File: config.mk
export PLATFORM = ihp-sg13g2
export DESIGN_NAME = seq_pattern_tx_flat
export DESIGN_NICKNAME = d
export VERILOG_FILES = /design/src/rtl/seq_pattern_tx_if.sv /design/src/rtl/seq_pattern_tx.sv /design/src/flat_wrapper.sv
export SDC_FILE = /design/constraint.sdc
export NUM_CORES = 1
export LEC_CHECK = 0
export ABC_AREA = 1
export BUFFER_PORTS_ARGS = -buffer_cell sg13g2_buf_4
export CORE_ASPECT_RATIO = 1.5
export CORE_MARGIN = 20
export CORE_UTILIZATION = 50
export DETAILED_ROUTE_END_ITERATION = 8
export PLACE_DENSITY = 0.77
export SLEW_MARGIN = 40
export SYNTH_ARGS = -nofsm -noshare
export SYNTH_HDL_FRONTEND = slang
export SYNTH_SLANG_ARGS = --single-unit
File: constraint.sdc
create_clock -name Clock -period 1.5 [get_ports Clock]
set_clock_uncertainty 0.15 [all_clocks]
set_input_delay 0.375 -clock Clock [delete_from_list [all_inputs] [get_ports Clock]]
set_output_delay 0.375 -clock Clock [all_outputs]
set_load 0.05 [all_outputs]
File: src/rtl/seq_pattern_tx_if.sv
// seq_pattern_tx_if: control and serial-output bundle of the pattern transmitter.
// Ports: Start/Pattern/Len/Repeat/Hold (master->slave), w/Valid/Busy/Done/CurState (slave->master).
interface seq_pattern_tx_if #(
   parameter int MAXLEN = 16,
   parameter int LENW   = 5
);
   logic              Start;
   logic [MAXLEN-1:0] Pattern;
   logic [LENW-1:0]   Len;
   logic [3:0]        Repeat;
   logic              Hold;
   logic              w;
   logic              Valid;
   logic              Busy;
   logic              Done;
   logic [3:0]        CurState;

   modport master (
      output Start, Pattern, Len, Repeat, Hold,
      input  w, Valid, Busy, Done, CurState
   );

   modport slave (
      input  Start, Pattern, Len, Repeat, Hold,
      output w, Valid, Busy, Done, CurState
   );
endinterface

File: src/rtl/seq_pattern_tx.sv
// seq_pattern_tx: serial MSB-first bit-pattern transmitter with repeats and idle gaps.
// Ports: Clock, Reset (sync, active-high), bus (seq_pattern_tx_if.slave).
module seq_pattern_tx #(
   parameter int MAXLEN = 16,
   parameter int GAP    = 2,
   parameter int LENW   = 5
) (
   input  logic Clock,
   input  logic Reset,
   seq_pattern_tx_if.slave bus
);
   localparam int IW = $clog2(MAXLEN);
   localparam int GW = (GAP > 1) ? $clog2(GAP) : 1;

   typedef enum logic [3:0] {
      S_IDLE  = 4'd0,
      S_SHIFT = 4'd1,
      S_GAP   = 4'd2,
      S_DONE  = 4'd3
   } state_t;

   state_t            state, nxt_state;
   logic [MAXLEN-1:0] pat_q, nxt_pat;
   logic [LENW-1:0]   len_q, nxt_len;
   logic [IW-1:0]     idx_q, nxt_idx;
   logic [3:0]        rep_q, nxt_rep;
   logic [GW-1:0]     gap_q, nxt_gap;
   logic              w_q, valid_q, busy_q, done_q;

   logic          len_ok;
   logic [IW-1:0] reload;

   assign len_ok = (bus.Len != '0) && (bus.Len <= LENW'(MAXLEN));
   assign reload = IW'(len_q - 1'b1);

   always_comb begin
      nxt_state = state;
      nxt_pat   = pat_q;
      nxt_len   = len_q;
      nxt_idx   = idx_q;
      nxt_rep   = rep_q;
      nxt_gap   = gap_q;
      unique case (state)
         S_IDLE: begin
            if (bus.Start) begin
               nxt_pat = bus.Pattern;
               nxt_len = bus.Len;
               nxt_rep = bus.Repeat;
               if (len_ok) begin
                  nxt_state = S_SHIFT;
                  nxt_idx   = IW'(bus.Len - 1'b1);
               end else begin
                  nxt_state = S_DONE;
               end
            end
         end
         S_SHIFT: begin
            if (!bus.Hold) begin
               if (idx_q != '0) begin
                  nxt_idx = idx_q - 1'b1;
               end else if (rep_q != 4'd0) begin
                  nxt_rep = rep_q - 4'd1;
                  if (GAP > 0) begin
                     nxt_state = S_GAP;
                     nxt_gap   = GW'(GAP - 1);
                  end else begin
                     // back-to-back repeat, no bubble
                     nxt_idx = reload;
                  end
               end else begin
                  nxt_state = S_DONE;
               end
            end
         end
         S_GAP: begin
            if (gap_q == '0) begin
               nxt_idx   = reload;
               nxt_state = S_SHIFT;
            end else begin
               nxt_gap = gap_q - 1'b1;
            end
         end
         S_DONE: begin
            nxt_state = S_IDLE;
         end
         default: begin
            nxt_state = S_IDLE;
         end
      endcase
   end

   // Outputs are registered from the next-state values so that
   // they line up with the state they describe.
   always_ff @(posedge Clock) begin
      if (Reset) begin
         state   <= S_IDLE;
         pat_q   <= '0;
         len_q   <= '0;
         idx_q   <= '0;
         rep_q   <= '0;
         gap_q   <= '0;
         w_q     <= 1'b0;
         valid_q <= 1'b0;
         busy_q  <= 1'b0;
         done_q  <= 1'b0;
      end else begin
         state   <= nxt_state;
         pat_q   <= nxt_pat;
         len_q   <= nxt_len;
         idx_q   <= nxt_idx;
         rep_q   <= nxt_rep;
         gap_q   <= nxt_gap;
         w_q     <= (nxt_state == S_SHIFT) && nxt_pat[nxt_idx];
         valid_q <= (nxt_state == S_SHIFT);
         busy_q  <= (nxt_state != S_IDLE);
         done_q  <= (nxt_state == S_DONE);
      end
   end

   assign bus.w        = w_q;
   assign bus.Valid    = valid_q & ~bus.Hold;
   assign bus.Busy     = busy_q;
   assign bus.Done     = done_q;
   assign bus.CurState = state;
endmodule

File: src/flat_wrapper.sv
// flat-port wrapper written by rule: the top's interface ports become plain ports
module seq_pattern_tx_flat 
#(
   parameter int MAXLEN = 16,
   parameter int GAP    = 2,
   parameter int LENW   = 5
)
  (Clock, Reset, bus_Start, bus_Pattern, bus_Len, bus_Repeat, bus_Hold, bus_w, bus_Valid, bus_Busy, bus_Done, bus_CurState);
  seq_pattern_tx_if #(.MAXLEN(MAXLEN), .LENW(LENW)) bus_i ();
  input  logic Clock;
  input  logic Reset;
  input wire logic [$bits(bus_i.Start)-1:0] bus_Start;
  input wire logic [$bits(bus_i.Pattern)-1:0] bus_Pattern;
  input wire logic [$bits(bus_i.Len)-1:0] bus_Len;
  input wire logic [$bits(bus_i.Repeat)-1:0] bus_Repeat;
  input wire logic [$bits(bus_i.Hold)-1:0] bus_Hold;
  output wire logic [$bits(bus_i.w)-1:0] bus_w;
  output wire logic [$bits(bus_i.Valid)-1:0] bus_Valid;
  output wire logic [$bits(bus_i.Busy)-1:0] bus_Busy;
  output wire logic [$bits(bus_i.Done)-1:0] bus_Done;
  output wire logic [$bits(bus_i.CurState)-1:0] bus_CurState;
  assign bus_i.Start = bus_Start;
  assign bus_i.Pattern = bus_Pattern;
  assign bus_i.Len = bus_Len;
  assign bus_i.Repeat = bus_Repeat;
  assign bus_i.Hold = bus_Hold;
  assign bus_w = bus_i.w;
  assign bus_Valid = bus_i.Valid;
  assign bus_Busy = bus_i.Busy;
  assign bus_Done = bus_i.Done;
  assign bus_CurState = bus_i.CurState;
  seq_pattern_tx #(.MAXLEN(MAXLEN), .GAP(GAP), .LENW(LENW)) u_core (.Clock(Clock), .Reset(Reset), .bus(bus_i));
endmodule
File: ihp-sg13g2_excerpts/config.mk
# Excerpt of ihp-sg13g2/config.mk
# A value set with ?= is a default, which the design's own settings replace.
export DONT_USE_CELLS += \
sg13g2_lgcp_1 \
sg13g2_sighold \
sg13g2_slgcp_1 \
sg13g2_dfrbp_2
export IO_PLACER_V ?= Metal2
export IO_PLACER_H ?= Metal3
export MIN_ROUTING_LAYER    ?= Metal2
export MAX_ROUTING_LAYER    ?= Metal5
File: ihp-sg13g2_excerpts/tech.lef
# Excerpt of ihp-sg13g2/lef/sg13g2_tech.lef
LAYER Metal2
  TYPE ROUTING ;
  DIRECTION VERTICAL ;
  PITCH 0.48 ;
  WIDTH 0.20 ;
END Metal2
LAYER Metal3
  TYPE ROUTING ;
  DIRECTION HORIZONTAL ;
  PITCH 0.42 ;
  WIDTH 0.20 ;
END Metal3
LAYER Metal4
  TYPE ROUTING ;
  DIRECTION VERTICAL ;
  PITCH 0.48 ;
  WIDTH 0.20 ;
END Metal4
LAYER Metal5
  TYPE ROUTING ;
  DIRECTION HORIZONTAL ;
  PITCH 0.42 ;
  WIDTH 0.20 ;
END Metal5
# Excerpt of ihp-sg13g2/lef/sg13g2_stdcell.lef
SITE CoreSite
  CLASS CORE ;
  SIZE 0.48 BY 3.78 ;
END CoreSite
File: ihp-sg13g2_excerpts/setRC.tcl
# Excerpt of ihp-sg13g2/setRC.tcl
# kohm/um and pF/um, for estimates until the routed wires are extracted.
set_layer_rc -layer Metal2 -resistance 2.53519E-03 -capacitance 1.69121E-04
set_layer_rc -layer Metal3 -resistance 1.54329E-03 -capacitance 1.82832E-04
set_layer_rc -layer Metal4 -resistance 6.31424E-04 -capacitance 1.66454E-04
set_layer_rc -layer Metal5 -resistance 6.84051E-04 -capacitance 8.57431E-05
set_wire_rc -signal -resistance 2.07259E-03 -capacitance 1.73072E-04
set_wire_rc -clock -resistance 2.48603E-03 -capacitance 1.44812E-04
File: ihp-sg13g2_excerpts/cells.lib
/* Excerpt of the cell library that the flow read, with its values unchanged. Cells: for some kinds
   of gate, the type with the most total area after synthesis. Some cells of the worst setup path
   after layout are included. Some of that path's arcs have their delay table, with only the index
   points near the path's slews and loads. Everything else is left out. */
/* ihp-sg13g2/lib/sg13g2_stdcell_typ_1p20V_25C.lib */
library (sg13g2_stdcell_typ_1p20V_25C) {
  delay_model : table_lookup;
  capacitive_load_unit (1,pf);
  leakage_power_unit : "1pW";
  time_unit : "1ns";
  voltage_unit : "1V";
  nom_temperature : 25;
  nom_voltage : 1.2;
  operating_conditions (sg13g2_stdcell_typ_1p20V_25C) {
    process : 1;
    temperature : 25;
    voltage : 1.2;
  }
  lu_table_template (TIMING_DELAY_7x7ds1) {
    variable_1 : input_net_transition;
    variable_2 : total_output_net_capacitance;
  }
  cell (sg13g2_a21oi_1) {
    area : 9.072;
    pin (Y) {
      direction : "output";
      function : "!((A1*A2)+B1)";
      max_capacitance : 0.3;
      timing () {
        related_pin : "A2";
        timing_sense : negative_unate;
        timing_type : combinational;
        cell_rise (TIMING_DELAY_7x7ds1) {
          index_1 ("0.0186, 0.0966");
          index_2 ("0.001, 0.0234");
          values ( \
            "0.0549455, 0.186451", \
            "0.0831245, 0.219637" \
          );
        }
      }
    }
    pin (A1) {
      direction : "input";
      capacitance : 0.00301392;
    }
    pin (A2) {
      direction : "input";
      capacitance : 0.00304949;
    }
    pin (B1) {
      direction : "input";
      capacitance : 0.00287829;
    }
  }
  cell (sg13g2_buf_4) {
    area : 14.5152;
    pin (X) {
      direction : "output";
      function : "A";
      max_capacitance : 1.2;
      timing () {
        related_pin : "A";
        timing_sense : positive_unate;
        timing_type : combinational;
        cell_fall (TIMING_DELAY_7x7ds1) {
          index_1 ("0.0186, 0.0966");
          index_2 ("0.001, 0.0936, 0.156");
          values ( \
            "0.0624446, 0.126646, 0.162059", \
            "0.0998451, 0.165055, 0.200625" \
          );
        }
      }
    }
    pin (A) {
      direction : "input";
      capacitance : 0.00370215;
    }
  }
  cell (sg13g2_dfrbpq_1) {
    area : 48.9888;
    cell_leakage_power : 510.516;
    pin (Q) {
      direction : "output";
      function : "IQ";
      max_capacitance : 0.3;
    }
    pin (CLK) {
      direction : "input";
      capacitance : 0.00276968;
    }
    pin (D) {
      direction : "input";
      capacitance : 0.00141962;
    }
    pin (RESET_B) {
      direction : "input";
      capacitance : 0.00508666;
    }
    ff (IQ,IQN) {
      clear : "RESET_B'";
      clocked_on : "CLK";
      next_state : "D";
    }
  }
  cell (sg13g2_nand3_1) {
    area : 9.072;
    cell_leakage_power : 87.1848;
    pin (Y) {
      direction : "output";
      function : "!(A*B*C)";
      max_capacitance : 0.3;
      timing () {
        related_pin : "A";
        timing_sense : negative_unate;
        timing_type : combinational;
        cell_fall (TIMING_DELAY_7x7ds1) {
          index_1 ("0.0186, 0.0966, 0.174");
          index_2 ("0.001, 0.0234");
          values ( \
            "0.0439296, 0.180243", \
            "0.0694206, 0.217081", \
            "0.0856332, 0.252329" \
          );
        }
      }
      timing () {
        related_pin : "B";
        timing_sense : negative_unate;
        timing_type : combinational;
        cell_fall (TIMING_DELAY_7x7ds1) {
          index_1 ("0.0186, 0.0966");
          index_2 ("0.001, 0.0234");
          values ( \
            "0.0533148, 0.188643", \
            "0.0793009, 0.223065" \
          );
        }
      }
      timing () {
        related_pin : "C";
        timing_sense : negative_unate;
        timing_type : combinational;
        cell_fall (TIMING_DELAY_7x7ds1) {
          index_1 ("0.0966, 0.174");
          index_2 ("0.001, 0.0234");
          values ( \
            "0.0828929, 0.223763", \
            "0.099889, 0.250183" \
          );
        }
      }
    }
    pin (A) {
      direction : "input";
      capacitance : 0.00287977;
    }
    pin (B) {
      direction : "input";
      capacitance : 0.00300949;
    }
    pin (C) {
      direction : "input";
      capacitance : 0.00297917;
    }
  }
  cell (sg13g2_nor2_1) {
    area : 7.2576;
    cell_leakage_power : 82.9235;
    pin (Y) {
      direction : "output";
      function : "!(A+B)";
      max_capacitance : 0.3;
    }
    pin (A) {
      direction : "input";
      capacitance : 0.00304068;
    }
    pin (B) {
      direction : "input";
      capacitance : 0.00291906;
    }
  }
  cell (sg13g2_nor2_2) {
    area : 10.8864;
    pin (Y) {
      direction : "output";
      function : "!(A+B)";
      max_capacitance : 0.3;
      timing () {
        related_pin : "A";
        timing_sense : negative_unate;
        timing_type : combinational;
        cell_rise (TIMING_DELAY_7x7ds1) {
          index_1 ("0.0186, 0.0966");
          index_2 ("0.001, 0.0234");
          values ( \
            "0.0393946, 0.106203", \
            "0.0627281, 0.136898" \
          );
        }
      }
    }
    pin (A) {
      direction : "input";
      capacitance : 0.00580332;
    }
    pin (B) {
      direction : "input";
      capacitance : 0.00560432;
    }
  }
  cell (sg13g2_nor2b_2) {
    area : 12.7008;
    pin (Y) {
      direction : "output";
      function : "!(A+!B_N)";
      max_capacitance : 0.6;
      timing () {
        related_pin : "B_N";
        timing_sense : positive_unate;
        timing_type : combinational;
        cell_rise (TIMING_DELAY_7x7ds1) {
          index_1 ("0.0186, 0.0966, 0.174");
          index_2 ("0.001, 0.0468, 0.078");
          values ( \
            "0.0785573, 0.213982, 0.30378", \
            "0.116584, 0.252127, 0.34221", \
            "0.14183, 0.278166, 0.368214" \
          );
        }
      }
    }
    pin (A) {
      direction : "input";
      capacitance : 0.00567165;
    }
    pin (B_N) {
      direction : "input";
      capacitance : 0.00268047;
    }
  }
  cell (sg13g2_o21ai_1) {
    area : 9.072;
    cell_leakage_power : 126.64;
    pin (Y) {
      direction : "output";
      function : "!((A1+A2)*B1)";
      max_capacitance : 0.3;
    }
    pin (A1) {
      direction : "input";
      capacitance : 0.00337155;
    }
    pin (A2) {
      direction : "input";
      capacitance : 0.0033406;
    }
    pin (B1) {
      direction : "input";
      capacitance : 0.00320963;
    }
  }
}
# Word-level counts from Yosys, hierarchy flattened

Index checks and enable logic that the tools add are counted.

Logic and storage cells: 66
Output and inout port bits: 8
Flip-flop bits (word level): 37
Input bits: 29

Equality and inequality tests: 8
Add/sub/neg operators: 5
Reductions and logical operators: 12
Mux-type cells: 27
Order comparisons: 2
Bitwise gates (word level): 2

Operators by type and width:

| kind                                                  | number |
|---|---|
| 2-to-1 mux 4 bit                                      | 13 |
| 2-to-1 mux 16 bit                                     | 2 |
| one-hot mux 4 bit (3 select lines)                    | 2 |
| subtractor 4 x 1 -> 4 bit, second input constant      | 4 |
| nonzero test 4 bit                                    | 3 |
| equality test 4 x 1 -> 1 bit, second input constant   | 2 |
| equality test 4 x 2 -> 1 bit, second input constant   | 2 |
| one-hot mux 4 bit (2 select lines)                    | 1 |
| 2-to-1 mux 1 bit                                      | 6 |
| != test 2 bit, second input constant                  | 3 |
| less-or-equal comparator 5 bit, second input constant | 1 |
| < comparator 4 x 5 -> 1 bit, second input constant    | 1 |
| AND reduction 5 bit                                   | 1 |
| nonzero test 5 bit                                    | 1 |
| binary-select mux 1 bit (select 4 bit)                | 1 |
| logical NOT 4 bit                                     | 1 |
| AND reduction 4 bit                                   | 1 |
| nonzero test 2 bit                                    | 2 |
| logical AND 1 bit                                     | 2 |
| 2-to-1 mux 2 bit                                      | 1 |
| != test 2 x 1 -> 1 bit, second input constant         | 1 |
| one-hot mux 1 bit (2 select lines)                    | 1 |
| AND reduction 2 bit                                   | 1 |
| AND 1 bit                                             | 1 |
| other kinds (2)                                       | 2 |

# Logic depth before layout (Yosys ltp)

Depth in word-level cells: 8
Depth in mapped cells: 13
Gate-level depth less buffers: 13

# Least setup slack after synthesis

OpenSTA, ideal clock, no wires.

Kind: input to register
Start point: in bus_Hold
End point: reg u_core.w_q (netlist: u_core.bus.w)
Path slack: -150 ps
Stages: 13
Library setup time: 125 ps
Required time: 1,225 ps
Arrival time: 1,375 ps
Cell sequence: nor2_2 > nand3b_1 > nor2_2 > nor2_2 > nand2_2 > nand2_2 > a21oi_2 > nand2_2 > nand2_1 > nand3_1 > nand3_1 > nand3_1 > a21oi_1

Cells in the longest elaborated chain, start to end: 5

RTL lines:

| element                                | line                  | RTL |
|---|---|---|
| start: declaration                     | flat_wrapper.sv:16    | `input wire logic [$bits(bus_i.Hold)-1:0] bus_Hold;` |
| 2-to-1 mux 4 bit                       | seq_pattern_tx.sv:58  | `if (!bus.Hold) begin` |
| one-hot mux 4 bit (3 select lines)     | seq_pattern_tx.sv:43  | `unique case (state)` |
| binary-select mux 1 bit (select 4 bit) | seq_pattern_tx.sv:113 | `w_q <= (nxt_state == S_SHIFT) && nxt_pat[nxt_idx];` |
| 2-to-1 mux 1 bit (implied by the code) | seq_pattern_tx.sv:113 |  |
| logical AND 1 bit *                    | seq_pattern_tx.sv:113 |  |
| end signal: assignment                 | seq_pattern_tx.sv:113 |  |
| end: declaration                       | seq_pattern_tx.sv:28  | `logic w_q, valid_q, busy_q, done_q;` |

Mark *: on every way between the ends. The rest lies on a longest branch, timed or not. The select of a mux whose other input is x is not followed.
A chain may end at the register's enable or synchronous reset.

# Final worst setup path

Start point: in bus_Len[0]
End point: reg u_core.w_q (netlist: u_core.bus.w)

Cells in the longest elaborated chain, start to end: 8

RTL lines:

| element                                                              | line                  | RTL |
|---|---|---|
| start: declaration                                                   | flat_wrapper.sv:14    | `input wire logic [$bits(bus_i.Len)-1:0] bus_Len;` |
| less-or-equal comparator 5 bit or nonzero test 5 bit (tied branches) | seq_pattern_tx.sv:33  | `assign len_ok = (bus.Len != '0) && (bus.Len <= LENW'(MAXLEN));` |
| logical AND 1 bit                                                    | seq_pattern_tx.sv:33  |  |
| 2-to-1 mux 4 bit                                                     | seq_pattern_tx.sv:49  | `if (len_ok) begin` |
| 2-to-1 mux 4 bit                                                     | seq_pattern_tx.sv:45  | `if (bus.Start) begin` |
| one-hot mux 4 bit (3 select lines)                                   | seq_pattern_tx.sv:43  |  |
| binary-select mux 1 bit (select 4 bit)                               | seq_pattern_tx.sv:113 |  |
| 2-to-1 mux 1 bit (implied by the code)                               | seq_pattern_tx.sv:113 |  |
| logical AND 1 bit *                                                  | seq_pattern_tx.sv:113 |  |

Marks and branches as above.

# Use of the excerpt's cells after synthesis

Cells by type:

| cell                          | number | total area (µm²) |
|---|---|---|
| dfrbpq_1                      | 35     | 1,714.6 |
| o21ai_1                       | 31     | 281.2 |
| nand3_1                       | 27     | 244.9 |
| nor2_1                        | 29     | 210.5 |
| a21oi_1                       | 14     | 127.0 |
| nor2_2                        | 5      | 54.4 |
| nor2b_2                       | 2      | 25.4 |
| types not in the excerpt (19) | 107    | 905.4 |
| total                         | 250    | 3,563.5 |

# Cell delays on the worst setup path of the routed design

Loads are pin plus wire capacitance. Wire resistance can move a delay away from a plain table lookup.

Kind: input to register
Input arrival: 0.3750 ns

Arc by arc:

| cell    | pins   | edges      | input wire delay (ns) | input transition (ns) | load capacitance (pF) | arc delay (ns) |
|---|---|---|---|---|---|---|
| buf_4   | A->X   | fall->fall | 0.0001                | 0.0002                | 0.0091                | 0.0592 |
| nor2_2  | A->Y   | fall->rise | 0.0001                | 0.0214                | 0.0101                | 0.0675 |
| nand3_1 | A->Y   | rise->fall | 0.0001                | 0.0577                | 0.0079                | 0.1006 |
| nand2_1 | A->Y   | fall->rise | 0.0001                | 0.0909                | 0.0034                | 0.0513 |
| nand3_1 | A->Y   | rise->fall | 0.0000                | 0.0386                | 0.0121                | 0.1195 |
| nand2_1 | A->Y   | fall->rise | 0.0001                | 0.1208                | 0.0069                | 0.0716 |
| nand2_2 | A->Y   | rise->fall | 0.0000                | 0.0552                | 0.0173                | 0.0768 |
| nand2_1 | A->Y   | fall->rise | 0.0002                | 0.0664                | 0.0073                | 0.0573 |
| nor2b_2 | B_N->Y | rise->rise | 0.0001                | 0.0482                | 0.0234                | 0.1592 |
| nand3_1 | C->Y   | rise->fall | 0.0002                | 0.1138                | 0.0045                | 0.1087 |
| nand3_1 | A->Y   | fall->rise | 0.0000                | 0.0657                | 0.0042                | 0.0508 |
| nand3_1 | B->Y   | rise->fall | 0.0000                | 0.0456                | 0.0038                | 0.0797 |
| a21oi_1 | A2->Y  | fall->rise | 0.0000                | 0.0584                | 0.0024                | 0.0777 |

Arrival time: 1.4561 ns
Required time: 1.4517 ns
Path slack: -0.0044 ns

==> metrics.cfg <==
[detailed_routing]
vias=1949
drc_errors=0
drt-metal2-wl_um=4236
wl_metal3_um=2360
routed-wl-metal4_um=364
viasPerCell=5.115
dr.pass1.iters=4
drt_iter0_drc=123
wl_per_cell_um=18.27
ant_nets=0
routed_wl_um=6961

[timing]
hold_viol=0
finalSetupTns_ps=-4.379
worst_pin_slew_ps=194.3
finalCritPeriodShare=1.003
setup_viol=1
rsz0062_at_grt=true
drv_fanout=0
setup_ws_ps=-4.379
period_needed_ps=1504
maxSlewHeadroom=0.9225
finalMaxSlewViolations=0
max_freq_mhz=664.7

[setup_path]
critPathKind=in2reg
crit_top_cell=nand3_1
crit_buf_inv=1
cp_top_family=simple AND/OR/NAND/NOR gates
crit_required_ps=1450
cp_slowest_cell=nor2b_2
crit_arrival_ps=1460
start_kind=primary input
path_cells=buf_4 > nor2_2 > nand3_1 > nand2_1 > nand3_1 > nand2_1 > nand2_2 > nand2_1 > nor2b_2 > nand3_1 > nand3_1 > nand3_1 > a21oi_1
critPathMaxStageDelay_ps=160
cp-end-kind=flip-flop
path_max_fanout=5

[power_and_ir_drop]
p_int_mw=2.004
ir_worst_vdd_mv=7.323
p_comb_frac=0.277
p_leak_nw=144.9
clockPowerShare=0.176
p_per_area_nw_per_um2=555.4
p_sw_uw=702.3
p_sw_frac=0.2595
seq_power_share=0.546
finalPower_mw=2.706

[layout]
layout_common_cells=48 x buf_1, 46 x buf_4, 35 x tiehi
area_delta_synth_final_pct=36.71
fin_area_um2=4872
final_common_cell=buf_1
drive_gt1_frac=0.1890
diodes=0
nets=405

[clock_tree]
clk_latency_ps=230
cts_tree=done
cts_buffers=9
cts.sinks=35
cts_root_buf=buf_4
clkTransAtPathRegs_ps=40
h-tree-depth=3
clockBufferDepth=2
postCtsHoldBufs=0

[floorplan]
start_util=0.5282
die-area_um2=15620
die_width_um=108.9
taps=0
fp-row-count=26
ios=37
fp.coreArea_um2=6746
die_h_um=143.4

[synth]
synth_area_um2=3563
postSynthCellCount=250
ys_warn_count=1
synth-seq-cells=35
postSynthAreaPerCell_um2=14.25
synth_ff_type=dfrbpq_1
synth_cell_types=26
ys_seq_area_frac=0.4812

[job]
max_cap_viol_count=0

[placed_design]
place.gp.congestion=0.5197
port_buffers=34
dpl_cell_area_um2=4683
hpwl_um=5742

[grt]
grt_pass1_wl_um=11240
grt_max_degree=9
gr-usage-all-layers=0.06730
grt-ovfl-total=0
antenna_found_initial=0
grt_pass1_vias=1864

[run_status]
violations=negative setup slack
outcome=finished, violations left

[min_path]
hold_class=in2reg

==> cells in the mapped netlist, drive strengths merged, types with 3 or more instances <==
master / count / area, µm²
o21ai: 31 / 281.2
buf: 9 / 83.46
nor3: 4 / 43.55
nand3: 27 / 244.9
inv: 24 / 136.1
dfrbpq: 35 / 1715
a21oi: 16 / 156.0
nand2b: 18 / 163.3
nand2: 36 / 279.4
xnor2: 4 / 58.06
a221oi: 3 / 43.55
nor2b: 4 / 43.55
nor2: 34 / 264.9
==> final timing paths <==
kind                            slack (ps)  cells past startpoint                endpoint            start
worst max-delay path                    -4                     13            u_core.bus.w       bus_Len[0]
worst min-delay path                   150                      2  u_core.bus.CurState[1]            Reset
worst max register to register          20                     14            u_core.bus.w  u_core.idx_q[0]
worst min register to register         170                      2         u_core.len_q[3]  u_core.len_q[3]
==> routing by layer <==
layer,vias up,track usage,share of wire
Metal2,830,0.2138,0.61
Metal4,0,0,0.052
Metal1,1064,-,-
Metal5,-,0,0
Metal3,55,0.07750,0.34
==> what timing repair did <==
action	4_1_cts	5_1_grt
setup buffers	0	1
gates resized for setup	0	3
hold endpoints to repair	0	0
setup endpoints to repair	0	1
==> power by group through the flow <==
stage	clock, mW	sequential (mW)	combinational [mW]
floorplan	0	1.52	0.435
global placement	0	1.49	0.724
detailed placement	0	1.49	0.737
CTS	0.493	1.48	0.741
global route	0.534	1.49	0.830
finish	0.477	1.48	0.751
==> area by class of cell <==
class	count	area (µm²)
multi-input combinational	180	1622
timing repair buffer	89	954.4
inverter	24	136.1
clock inverter	5	27.22
tie	37	268.5
clock buffer	11	145.2
sequential	35	1718
fill	327	1874
==> registers in the layout, indices dropped and copies added (netlist names) <==
name                 flops
u_core.len_q             4
u_core.bus.w             1
u_core.idx_q             4
u_core.bus.CurState      2
u_core.rep_q             4
u_core.valid_q           1
u_core.gap_q             1
u_core.bus.Done          1
u_core.bus.Busy          1
u_core.pat_q            16
==> cells by family (layout without fill, tap and decap cells) <==
kind of cell	after synthesis	in the layout	synth area share
flops	35	35	0.4812
simple gates	125	125	0.2984
xor+xnor	4	4	0.01629
buf+inv	33	129	0.06161
other cells	2	37	0.004073
compound gates	51	51	0.1385
==> through the flow <==
stage / cells / utilization / hold WS (ps) / setup slack [ps]
detailed placement: 364 / 0.6942 / 160.6 / -227.7
CTS: 380 / 0.7197 / 144.6 / 10.15
finish: 381 / 0.7222 / 151.8 / -4.379
global placement: 364 / 0.6942 / 151.7 / -205.5
global route: 381 / 0.7222 / 132.3 / -128.4
floorplan: 285 / - / 129.3 / -150.2
==> worst register-to-register path, stage delays in order (launching register included) <==
cell	delay [ps]
dfrbpq_1	200
nor2_2	80
buf_1	90
nand2_1	60
nand2_1	40
nand2_1	60
nand2_2	50
nand2_2	40
a21oi_2	90
nand2_2	140
nand2_1	60
nand3_1	80
nand3_1	50
nand3_1	80
a21oi_1	80
Power figures use the tool's default switching activity.
